`config.mk`:
```
export PLATFORM = ihp-sg13g2
export DESIGN_NAME = perf_cnt_mmio
export DESIGN_NICKNAME = d
export VERILOG_FILES = /design/src/rtl/perf_mmio_types.sv /design/src/rtl/perf_event_counter.sv /design/src/rtl/perf_cnt_mmio.sv
export SDC_FILE = /design/constraint.sdc
export NUM_CORES = 1
export LEC_CHECK = 0
export BUFFER_PORTS_ARGS = -buffer_cell sg13g2_buf_2
export CAP_MARGIN = 30
export CORE_MARGIN = 24
export CORE_UTILIZATION = 51
export DETAILED_ROUTE_END_ITERATION = 6
export PLACE_DENSITY = 0.79
export SLEW_MARGIN = 20
export SYNTH_ARGS = -nofsm -noshare
export SYNTH_HDL_FRONTEND = slang
export SYNTH_SLANG_ARGS = --single-unit
```
`constraint.sdc`:
```
create_clock -name clk -period 26.5 [get_ports clk]
set_input_delay 5.3 -clock clk [delete_from_list [all_inputs] [get_ports clk]]
set_output_delay 5.3 -clock clk [all_outputs]
set_load 0.03 [all_outputs]
```
`src/rtl/perf_mmio_types.sv`:
```
// Shared types for the performance-counter MMIO block.
// Holds the register offsets within the 256-byte window and the bus FSM state type.
package perf_mmio_types;

  typedef enum logic {
    ST_IDLE = 1'b0,
    ST_RESP = 1'b1
  } state_t;

  localparam logic [7:0] OFS_CTRL     = 8'h00;
  localparam logic [7:0] OFS_CYCLE_LO = 8'h04;
  localparam logic [7:0] OFS_CYCLE_HI = 8'h08;
  localparam logic [7:0] OFS_OVF      = 8'h0C;
  localparam logic [7:0] OFS_EVT0     = 8'h10;

endpackage

```
`src/rtl/perf_event_counter.sv`:
```
// One 32-bit event counter.
// Ports:
//   clk, rst     : clock, asynchronous active-high reset
//   en           : counting enabled
//   inc          : event this cycle
//   clr          : synchronous zero, takes priority over inc
//   count[31:0]  : current count
//   wrap         : high for the cycle in which count rolls from all-ones to zero
module perf_event_counter (
  input  logic        clk,
  input  logic        rst,
  input  logic        en,
  input  logic        inc,
  input  logic        clr,
  output logic [31:0] count,
  output logic        wrap
);

  // Combinational so the parent can set its sticky flag on the same edge as the rollover.
  assign wrap = en && inc && !clr && (&count);

  always_ff @(posedge clk or posedge rst) begin
    if (rst) begin
      count <= '0;
    end else if (clr) begin
      count <= '0;
    end else if (en && inc) begin
      count <= count + 32'd1;
    end
  end

endmodule

```
`src/rtl/perf_cnt_mmio.sv`:
```
// Memory-mapped performance counter block: a 64-bit cycle counter, NUM_EVT event
// counters with sticky overflow flags, and a two-cycle request/response bus.
// Ports:
//   clk, rst            : clock, asynchronous active-high reset
//   mem_read, mem_write : requests, held until mem_resp
//   mem_address         : byte address, [1:0] ignored
//   mem_wdata           : write data
//   mem_byte_enable     : write byte lanes
//   mem_rdata           : read data, valid while mem_resp
//   mem_resp            : one-cycle completion pulse
//   evt                 : per-cycle event pulses, bit i feeds counter i
//
// FSM states:
//   state   | meaning
//   ST_IDLE | waiting for a request; access performed on the leaving edge
//   ST_RESP | mem_resp high, mem_rdata held; always returns to ST_IDLE
module perf_cnt_mmio
  import perf_mmio_types::*;
#(
  parameter int          NUM_EVT   = 8,
  parameter logic [31:0] BASE_ADDR = 32'hFFFF_FF00
) (
  input  logic               clk,
  input  logic               rst,
  input  logic               mem_read,
  input  logic               mem_write,
  input  logic [31:0]        mem_address,
  input  logic [31:0]        mem_wdata,
  input  logic [3:0]         mem_byte_enable,
  output logic [31:0]        mem_rdata,
  output logic               mem_resp,
  input  logic [NUM_EVT-1:0] evt
);

  state_t             state;
  logic               enable;
  logic [63:0]        cycle;
  logic [31:0]        cycle_hi_shadow;
  logic [NUM_EVT-1:0] ovf;
  logic [31:0]        evt_count [NUM_EVT];
  logic [NUM_EVT-1:0] evt_wrap;
  logic [NUM_EVT-1:0] ovf_w1c;

  logic        access;
  logic        in_window;
  logic        do_write;
  logic        do_read;
  logic        ctrl_wr;
  logic        clear;
  logic        ovf_wr;
  logic [7:0]  offset;
  logic [31:0] read_data;

  // Address bits [1:0] and write-data bits beyond the flag width carry no meaning.
  logic unused_bits;
  assign unused_bits = ^{mem_address[1:0], mem_wdata};

  assign in_window = (mem_address[31:8] == BASE_ADDR[31:8]);
  assign offset    = {mem_address[7:2], 2'b00};
  assign access    = (state == ST_IDLE) && (mem_read || mem_write);
  // A simultaneous read+write is treated purely as a write.
  assign do_write  = access && mem_write && in_window;
  assign do_read   = access && mem_read && !mem_write && in_window;
  assign ctrl_wr   = do_write && (offset == OFS_CTRL) && mem_byte_enable[0];
  assign clear     = ctrl_wr && mem_wdata[1];
  assign ovf_wr    = do_write && (offset == OFS_OVF);

  always_comb begin
    ovf_w1c = '0;
    for (int i = 0; i < NUM_EVT; i++) begin
      ovf_w1c[i] = ovf_wr && mem_wdata[i] && mem_byte_enable[i / 8];
    end
  end

  always_comb begin
    read_data = '0;
    if (in_window) begin
      case (offset)
        OFS_CTRL:     read_data[0] = enable;
        OFS_CYCLE_LO: read_data = cycle[31:0];
        OFS_CYCLE_HI: read_data = cycle_hi_shadow;
        OFS_OVF:      read_data[NUM_EVT-1:0] = ovf;
        default: begin
          for (int i = 0; i < NUM_EVT; i++) begin
            if (offset == OFS_EVT0 + 8'(4 * i)) read_data = evt_count[i];
          end
        end
      endcase
    end
  end

  for (genvar g = 0; g < NUM_EVT; g++) begin : g_evt
    perf_event_counter u_cnt (
      .clk   (clk),
      .rst   (rst),
      .en    (enable),
      .inc   (evt[g]),
      .clr   (clear),
      .count (evt_count[g]),
      .wrap  (evt_wrap[g])
    );
  end

  always_ff @(posedge clk or posedge rst) begin
    if (rst) begin
      state           <= ST_IDLE;
      mem_resp        <= 1'b0;
      mem_rdata       <= '0;
      enable          <= 1'b1;
      cycle           <= '0;
      cycle_hi_shadow <= '0;
      ovf             <= '0;
    end else begin
      case (state)
        ST_IDLE: begin
          if (mem_read || mem_write) begin
            state     <= ST_RESP;
            mem_resp  <= 1'b1;
            mem_rdata <= do_read ? read_data : '0;
          end
        end
        default: begin
          state     <= ST_IDLE;
          mem_resp  <= 1'b0;
          mem_rdata <= '0;
        end
      endcase

      if (clear) begin
        cycle           <= '0;
        cycle_hi_shadow <= '0;
        ovf             <= '0;
      end else begin
        if (enable) cycle <= cycle + 64'd1;
        if (do_read && (offset == OFS_CYCLE_LO)) cycle_hi_shadow <= cycle[63:32];
        // A wrap on the same edge as a write-1-to-clear leaves the flag set.
        ovf <= (ovf & ~ovf_w1c) | evt_wrap;
      end

      if (ctrl_wr) enable <= mem_wdata[0];
    end
  end

endmodule

```
== Yosys cells after proc, flatten, opt, wreduce, memory -nomap -nowiden ==
Cells that the tools add are included.

* Add/subtract/negate cells: 9
* Eq/ne operators: 12
* Muxes and demuxes: 40
* Bitwise operators: 4
* Reductions and logical operators: 75

{| class="wikitable"
|+ Operator list
! kind !! count
|-
| $mux 32 || 30
|-
| $add 32x1->32 const B || 8
|-
| $reduce_and 32->1 || 8
|-
| $mux 64 || 2
|-
| $pmux 24 s3 || 1
|-
| $add 64x1->64 const B || 1
|-
| $logic_and 1x1->1 || 51
|-
| $pmux 7 s4 || 1
|-
| $eq 24x24->1 const B || 1
|-
| $eq 6x3->1 const B || 4
|-
| $eq 6x4->1 const B || 4
|-
| $reduce_bool 2->1 || 11
|-
| $eq 6x2->1 const B || 2
|-
| $and 8x8->8 || 1
|-
| $logic_not 8->1 || 1
|-
| $mux 8 || 1
|-
| $not 8->8 || 1
|-
| $or 8x8->8 || 1
|-
| $eq 6x1->1 const B || 1
|-
| $mux 1 || 4
|-
| $pmux 1 s4 || 1
|-
| $logic_not 1->1 || 2
|-
| $reduce_or 2->1 || 1
|-
| $logic_or 1x1->1 || 1
|-
| $not 1->1 || 1
|}

* Bits in registers: 395
* Input bits: 80
* Output and inout bits: 33
* Logic and storage cells: 155

== Longest topological paths before layout ==
Gate-level depths: netlist (run 1).

* Depth in word-level cells: 14
* Mapped depth: 11
* Gate-level depth less buffers: 6

== By module ==
A second synthesis (run 1) with hierarchy kept.

* Cells, all modules: 2,597
* Area total of the unflattened synthesis: 43,096.0 µm²

{| class="wikitable"
|+ By module, submodules not included
! module !! times used !! cells each !! area an instance (µm²) !! seq. area each (µm²)
|-
| perf_event_counter || 8 || 199 || 3,333.1 || 1,567.6
|-
| perf_cnt_mmio || 1 || 1,005 || 16,431.5 || 6,809.4
|}

== Worst setup path before layout (run 1) ==
No wires, ideal clock.

* Path type: input port to flip-flop
* From: input port mem_address[4]
* To: register cycle[6]
* Library setup time: 0.119 ns
* Data arrival time: 6.317 ns
* Required time: 26.381 ns
* Setup slack: 20.064 ns
* Stages: 11
* Path buffers: 6
* Path through: buf_4 or2_1 buf_1 nor3_1 nand4_1 buf_1 nor2_1 buf_8 buf_8 buf_4 nor2_1

* Longest elaborated chain between the ends: 5
* Elaborated cells between the ends (all ways): 6
* Classes of those cells: mux: 1; reduce/logical: 5

{| class="wikitable"
|+ Ends and longest elaborated chain
! item !! line !! text
|-
| start, declared || perf_cnt_mmio.sv:27 || <nowiki>input logic [31:0] mem_address,</nowiki>
|-
| $logic_not 8->1 * || perf_cnt_mmio.sv:64 || <nowiki>assign ctrl_wr = do_write && (offset == OFS_CTRL) && mem_byte_enable[0];</nowiki>
|-
| $logic_and 1x1->1 * (2 in a row) || perf_cnt_mmio.sv:64 ||
|-
| $logic_and 1x1->1 * || perf_cnt_mmio.sv:65 || <nowiki>assign clear = ctrl_wr && mem_wdata[1];</nowiki>
|-
| $mux 64 or $reduce_bool 2->1 (tied branches) || n/a ||
|-
| end signal, assigned || perf_cnt_mmio.sv:134 || <nowiki>if (enable) cycle <= cycle + 64'd1;</nowiki>
|-
| end, declared || perf_cnt_mmio.sv:37 || <nowiki>logic [63:0] cycle;</nowiki>
|}

Every way passes the cells marked *; elsewhere a longest branch is shown, timed or not.
A chain may end at the register's enable or synchronous reset.

== Worst setup path in the final report (run 1) ==
* From: input port mem_address[4]
* To: register cycle[20]

Same word-level chain as after synthesis.

==> impl_metrics.tcl, run 1 <==
set metrics [dict create \
    htree_levels 3 \
    num_tap_cells 0 \
    wl_um 90600 \
    syn_to_final_growth_pct 3.23 \
    fin_crit_ns 8.28 \
    initial_core_util_pct 51.6 \
    ys.flop_type "dfrbpq_1" \
    drv_cap 0 \
    crit_arrival_ns 8.44 \
    ys_ff_latch 395 \
    crit_path_end_kind "flop" \
    syn-num-nets 2588 \
    dpl_worst_slack_ns 18.14 \
    cp_cell_sequence "buf_2 -> or2_1 -> nor3_1 -> nand4_1 -> nor2_1 -> buf_1 -> buf_1 -> buf_1 -> buf_1 -> buf_1 -> buf_1 -> buf_1 -> nor2_1" \
    hpwlAfterDp_um 71200 \
    clock_latency_ns 0.29 \
    grt_max_degree 9 \
    max_freq_ghz 0.121 \
    drt-metal2-wl_um 42200 \
    port_buffers 83 \
    required_ns 26.66 \
    syn_area_per_cell_um2 16.3 \
    reg2reg_slack_ns 23.36 \
    cts_buffers 59 \
    grt_pass1_wl_um 134000 \
    crit_end "cycle[20]" \
    pwr_density_cell_nw_per_um2 36.4 \
    setup.worst_path.start "mem_address[4]" \
    syn-instance-count 2508 \
    grt_overflow 0 \
    synth_top_area_share_pct 47.4 \
    clock_sinks 395 \
    worst_pin_slew_ns 0.993 \
    total_power_mw 1.53 \
    rows 74 \
    path_clk_slew_ns 0.02 \
    r2r-end "cycle[20]" \
    avgViaCountPerCell 7.23 \
    core_area_um2 79100 \
    final_net_count 2559 \
    yosys_warnings 1 \
    drive_gt1_share_pct 7.00 \
    peakVddDrop_v 0.000848 \
    slowest_delay_ns 0.58 \
    utilization_pct 53.3 \
    ys_seq_area_share_pct 47.4 \
    netlist_area_um2 40800 \
    synth_cell_types 36 \
    crit_top_cell "buf_1" \
    crit-reg2reg-launch "state" \
    grt_antenna_before_repair 0 \
    cts_tree "done" \
    fin_skew_ns 0.0134 \
    antenna_left 0 \
    critPathLaunchType "primary input" \
    drv_fanout 0 \
    firstDrtPassIters 6 \
    cts_resized 0 \
    setup_tns_ns 0 \
    die_h_um 331 \
    cts_hold_buf 0 \
    synth_area_leaders "dfrbpq_1 (47%), nor2_1 (6.9%), xor2_1 (5.9%)" \
    setup_viol 0 \
    hold_path_class "reg2reg" \
    postCtsSetupBuffers 0 \
    vias 18000 \
    grtUsageTotal_pct 10.7 \
    fin_ws_ns 18.22 \
    r2r_cells 11 \
    rsz0062_at_grt "no" \
    netlist.top_cell.by_area "dfrbpq_1" \
    clockBufferDepth 3 \
    drcViolationCount 0 \
    metal3_length_um 39400 \
    die_w_um 331 \
    hold_viol 0 \
    status "finished, final reports clean" \
    grt_pass1_vias 17600 \
    slew_viol_final 0 \
    cp_max_fo 8 \
    cpMaxStageDelayCell "nand4_1" \
    dr.first_iter.drc_count 1796 \
    die_area_um2 109000 \
    slew_headroom_pct 60.4 \
    fin_crit_sh_pct 31.3 \
    cts_root_buf "buf_16" \
    io_pins 113 \
    metal4_length_um 8290 \
    avgRoutedWirePerCell_um 36.5 \
    gp_congestion 0.574 \
    criticalPathCategory "in2reg" \
    diodes 0 \
    leakagePower_nw 2560 \
]
-- per-stage QoR --
step,std cells,hold WS (ns),cell area [µm²]
detailed placement,2418,0.277,39100
CTS,2484,0.285,42100
global placement,2418,0.273,39100
global route,2484,0.298,42100
finish,2484,0.281,42100
floorplan,2508,0.267,40800
-- synth_stat cells, drive strengths merged, types with 44 or more instances --
library cell and n:
a21oi 83, a22oi 103, and4 44, buf 369
dfrbpq 395, inv 54, nand2 250, nand3 101
nand4 84, nor2 388, nor3 75, o21ai 48
xnor2 145, xor2 167
-- worst min path at each step --
stage,start,to,slack (ns),depth (start not counted)
after global placement,mem_rdata[26],mem_rdata[26],0.27,2
after floorplan,cycle_hi_shadow[12],cycle_hi_shadow[12],0.27,2
after global routing,mem_rdata[8],mem_rdata[8],0.30,2
final,mem_rdata[8],mem_rdata[8],0.28,2
after CTS,mem_rdata[8],mem_rdata[8],0.28,2
after detailed placement,mem_rdata[8],mem_rdata[8],0.28,2
-- power by group --
group	switching [mW]	internal, mW	total, mW
registers	0.0438	0.861	0.905
logic	0.0468	0.0374	0.0845
clock network	0.182	0.362	0.546
-- sequential cells by signal, indices dropped and copies added (netlist names) --
signal             flops
ovf                    8
cycle                 64
mem_resp               1
cycle_hi_shadow       32
g_evt.u_cnt.count    256
mem_rdata             32
state                  1
enable                 1
-- critical path: cells and delay by family --
kind / cells / cell delay [ns]
simple gates: 5 / 1.52
buf+inv: 8 / 1.62
-- per-layer routing --
layer / global-route usage, % / vias to the layer above / part of all wire, %
Metal4: 1.20 / 65 / 9.2
Metal1: - / 8482 / -
Metal5: 0.123 / - / 0.71
Metal3: 16.6 / 995 / 44
Metal2: 26.0 / 8412 / 47
-- layout make-up --
cell class | count | area (µm²)
sequential | 395 | 19400
clock buffer | 66 | 2990
fill | 4180 | 37000
timing repair buffer | 279 | 2180
multi-input combinational | 1690 | 17300
inverter | 54 | 294
-- cells by family (layout without fill, tap and decap cells) --
group,after synthesis,in the layout,share of synthesized area (%)
simple gates,1083,1083,23.1
compound gates,259,259,6.53
flops,395,395,47.4
mux,36,36,1.70
buf+inv,423,399,10.2
xor+xnor,312,312,11.1
-- layout by cell type, fill, tap and decap left out, types with 23 or more instances in the layout --
master / count
o21ai_1: 48
nand3_1: 101
buf_1: 196
xnor2_1: 145
dfrbpq_1: 395
and3_1: 28
nor2b_1: 30
nor3_1: 66
mux2_1: 34
buf_2: 83
nand4_1: 84
inv_1: 54
nand2_1: 249
and2_1: 36
buf_16: 66
nor2_1: 387
xor2_1: 167
and4_1: 44
a21oi_1: 83
a221oi_1: 23
a22oi_1: 103
Power figures use the tool's default switching activity.
==> run 2: changes to the inputs <==
clock period = 8 ns   (was 26.5 ns; I/O delays follow)
==> run 2 against run 1 <==
Effect of this change:
- combinational power grew to 3.3 times the previous value
- global-route usage is 0.088 points lower
- setup slack worse by 14 ns
- clock-buffer cell count stayed put
- routed wire length hardly changed
- utilization hardly changed
- sequential power grew to 3.3 times the previous value
- via count hardly changed
- clock skew is 0.0048 ns lower
- non-clock buffer count is 1 lower
==> impl_metrics.tcl, run 2 (synthesis gave the netlist of run 1 again) <==
set metrics [dict create \
    status "finished, final reports clean" \
    grt_max_degree 9 \
    setup_tns_ns 0 \
    cts_hold_buf 0 \
    grt_overflow 0 \
    peakVddDrop_v 0.00456 \
    firstDrtPassIters 5 \
    setup_viol 0 \
    clock_sinks 395 \
    grt_use_metal3_pct 16.5 \
    holdPathEnd "mem_rdata[23]" \
    crit-reg2reg-launch "state" \
    initial_core_util_pct 51.6 \
    largest_reg_flops 256 \
    vias 18000 \
    diodes 0 \
    avgRoutedWirePerCell_um 36.5 \
    grt-busiest-layer "Metal2" \
    leakagePower_nw 2570 \
    final_net_count 2558 \
    cts_resized 0 \
    grtUsageTotal_pct 10.6 \
    avgViaCountPerCell 7.24 \
    hp-start "mem_rdata[23]" \
    die_h_um 331 \
    grt_antenna_before_repair 0 \
    fin_skew_ns 0.00864 \
    grt_util_metal4_pct 0.970 \
    die_w_um 331 \
    crit_path_end_kind "flop" \
    hold_path_class "reg2reg" \
    grt_pass1_wl_um 133000 \
    fin_crit_sh_pct 51.7 \
    die_area_um2 109000 \
    slew_viol_final 0 \
    htree_levels 3 \
    required_ns 8.16 \
    crit_arrival_ns 4.30 \
    hold_depth 2 \
    hold_viol 0 \
    mostFrequentLayoutCell "dfrbpq_1" \
    pwr_density_cell_nw_per_um2 121 \
    drcViolationCount 0 \
    max_freq_ghz 0.242 \
    cpMaxStageDelayCell "nand4_1" \
    num_tap_cells 0 \
    cts_root_buf "buf_16" \
    drive_gt1_share_pct 7.05 \
    gp_congestion 0.572 \
    path_clk_slew_ns 0.02 \
    clockBufferDepth 3 \
    io_pins 113 \
    antenna_left 0 \
    largest-register "g_evt.u_cnt.count" \
    crit_top_cell "buf_1" \
    criticalPathCategory "in2reg" \
    syn_to_final_growth_pct 3.21 \
    wl_um 90500 \
    cts_tree "done" \
    clock_latency_ns 0.28 \
    cts_buffers 59 \
    top_regs "g_evt.u_cnt.count x256, cycle x64" \
    cp_cell_sequence "buf_2 -> or2_1 -> nor3_1 -> nand4_1 -> nor2_1 -> buf_1 -> buf_1 -> buf_1 -> buf_1 -> buf_1 -> buf_1 -> buf_1 -> buf_1 -> nor2_1" \
    core_area_um2 79100 \
    worst_pin_slew_ns 0.931 \
    critPathLaunchType "primary input" \
    final_cell_mix "dfrbpq_1 (395), nor2_1 (387), nand2_1 (249), buf_1 (195), xor2_1 (167)" \
    r2r-end "g_evt[5].u_cnt.count[17]" \
    rsz0062_at_grt "no" \
    rows 74 \
    postCtsSetupBuffers 0 \
    slowest_delay_ns 0.46 \
    cp_max_fo 8 \
    reg2reg_slack_ns 5.18 \
    metal2_usage_pct 26.0 \
    r2r_cells 12 \
    grt_pass1_vias 17300 \
    drv_fanout 0 \
    fin_crit_ns 4.14 \
    port_buffers 83 \
    hpwlAfterDp_um 71300 \
    total_power_mw 5.08 \
    drv_cap 0 \
    slew_headroom_pct 62.9 \
    dr.first_iter.drc_count 1436 \
]
## run 2: cell count changes in the layout (fill, tap and decap cells not counted)
cell,before,now
buf_1,196,195
inv_1,54,53
inv_2,0,1
## run 2: worst max-delay path, delay by kind of cell
| kind | cells | cell delay [ns] |
|---|---|---|
| AND/OR/NAND/NOR | 5 | 1.10 |
| buffers and inverters | 9 | 1.60 |
## run 2: power breakdown
| group | internal, mW | total [mW] | switching (mW) |
|---|---|---|---|
| Combinational | 0.124 | 0.276 | 0.152 |
| Clock | 1.20 | 1.80 | 0.604 |
| Sequential | 2.85 | 3.00 | 0.145 |
| Total | 4.17 | 5.08 | 0.902 |
## run 2: routing by layer
metal   up-vias  routed length, µm
Metal5        -                745
Metal4       73               7970
Metal3     1007              39100
Metal2     8394              42700
Metal1     8493                  -
## run 2: area by class of cell
class,count,area [µm²]
Timing Repair Buffer,278,2170
Fill cell,4161,37000
Clock buffer,66,2990
Multi-Input combinational cell,1690,17300
Inverter,54,296
Sequential cell,395,19400
## run 2: worst max path at each step
stage / startpoint / end / depth (start not counted)
4_1_cts: mem_address[5] / g_evt[5].u_cnt.count[17] / 14
3_5_place_dp: mem_address[5] / g_evt[5].u_cnt.count[19] / 14
2_1_floorplan: rst / cycle[0] / 1
3_3_place_gp: mem_address[5] / g_evt[4].u_cnt.count[17] / 14
5_1_grt: mem_address[16] / g_evt[5].u_cnt.count[17] / 14
6_report: mem_address[5] / g_evt[5].u_cnt.count[17] / 14
## run 2: stage by stage
stage / setup WS, ns / instance area (µm²) / cells / hold WS [ns] / util [%]
floorplan: 2.84 / 40800 / 2508 / 0.267 / -
global placement: 3.73 / 39100 / 2417 / 0.273 / 49.5
detailed placement: 3.63 / 39100 / 2417 / 0.278 / 49.5
CTS: 3.95 / 42100 / 2483 / 0.286 / 53.3
global route: 3.69 / 42100 / 2483 / 0.303 / 53.3
finish: 3.86 / 42100 / 2483 / 0.283 / 53.3
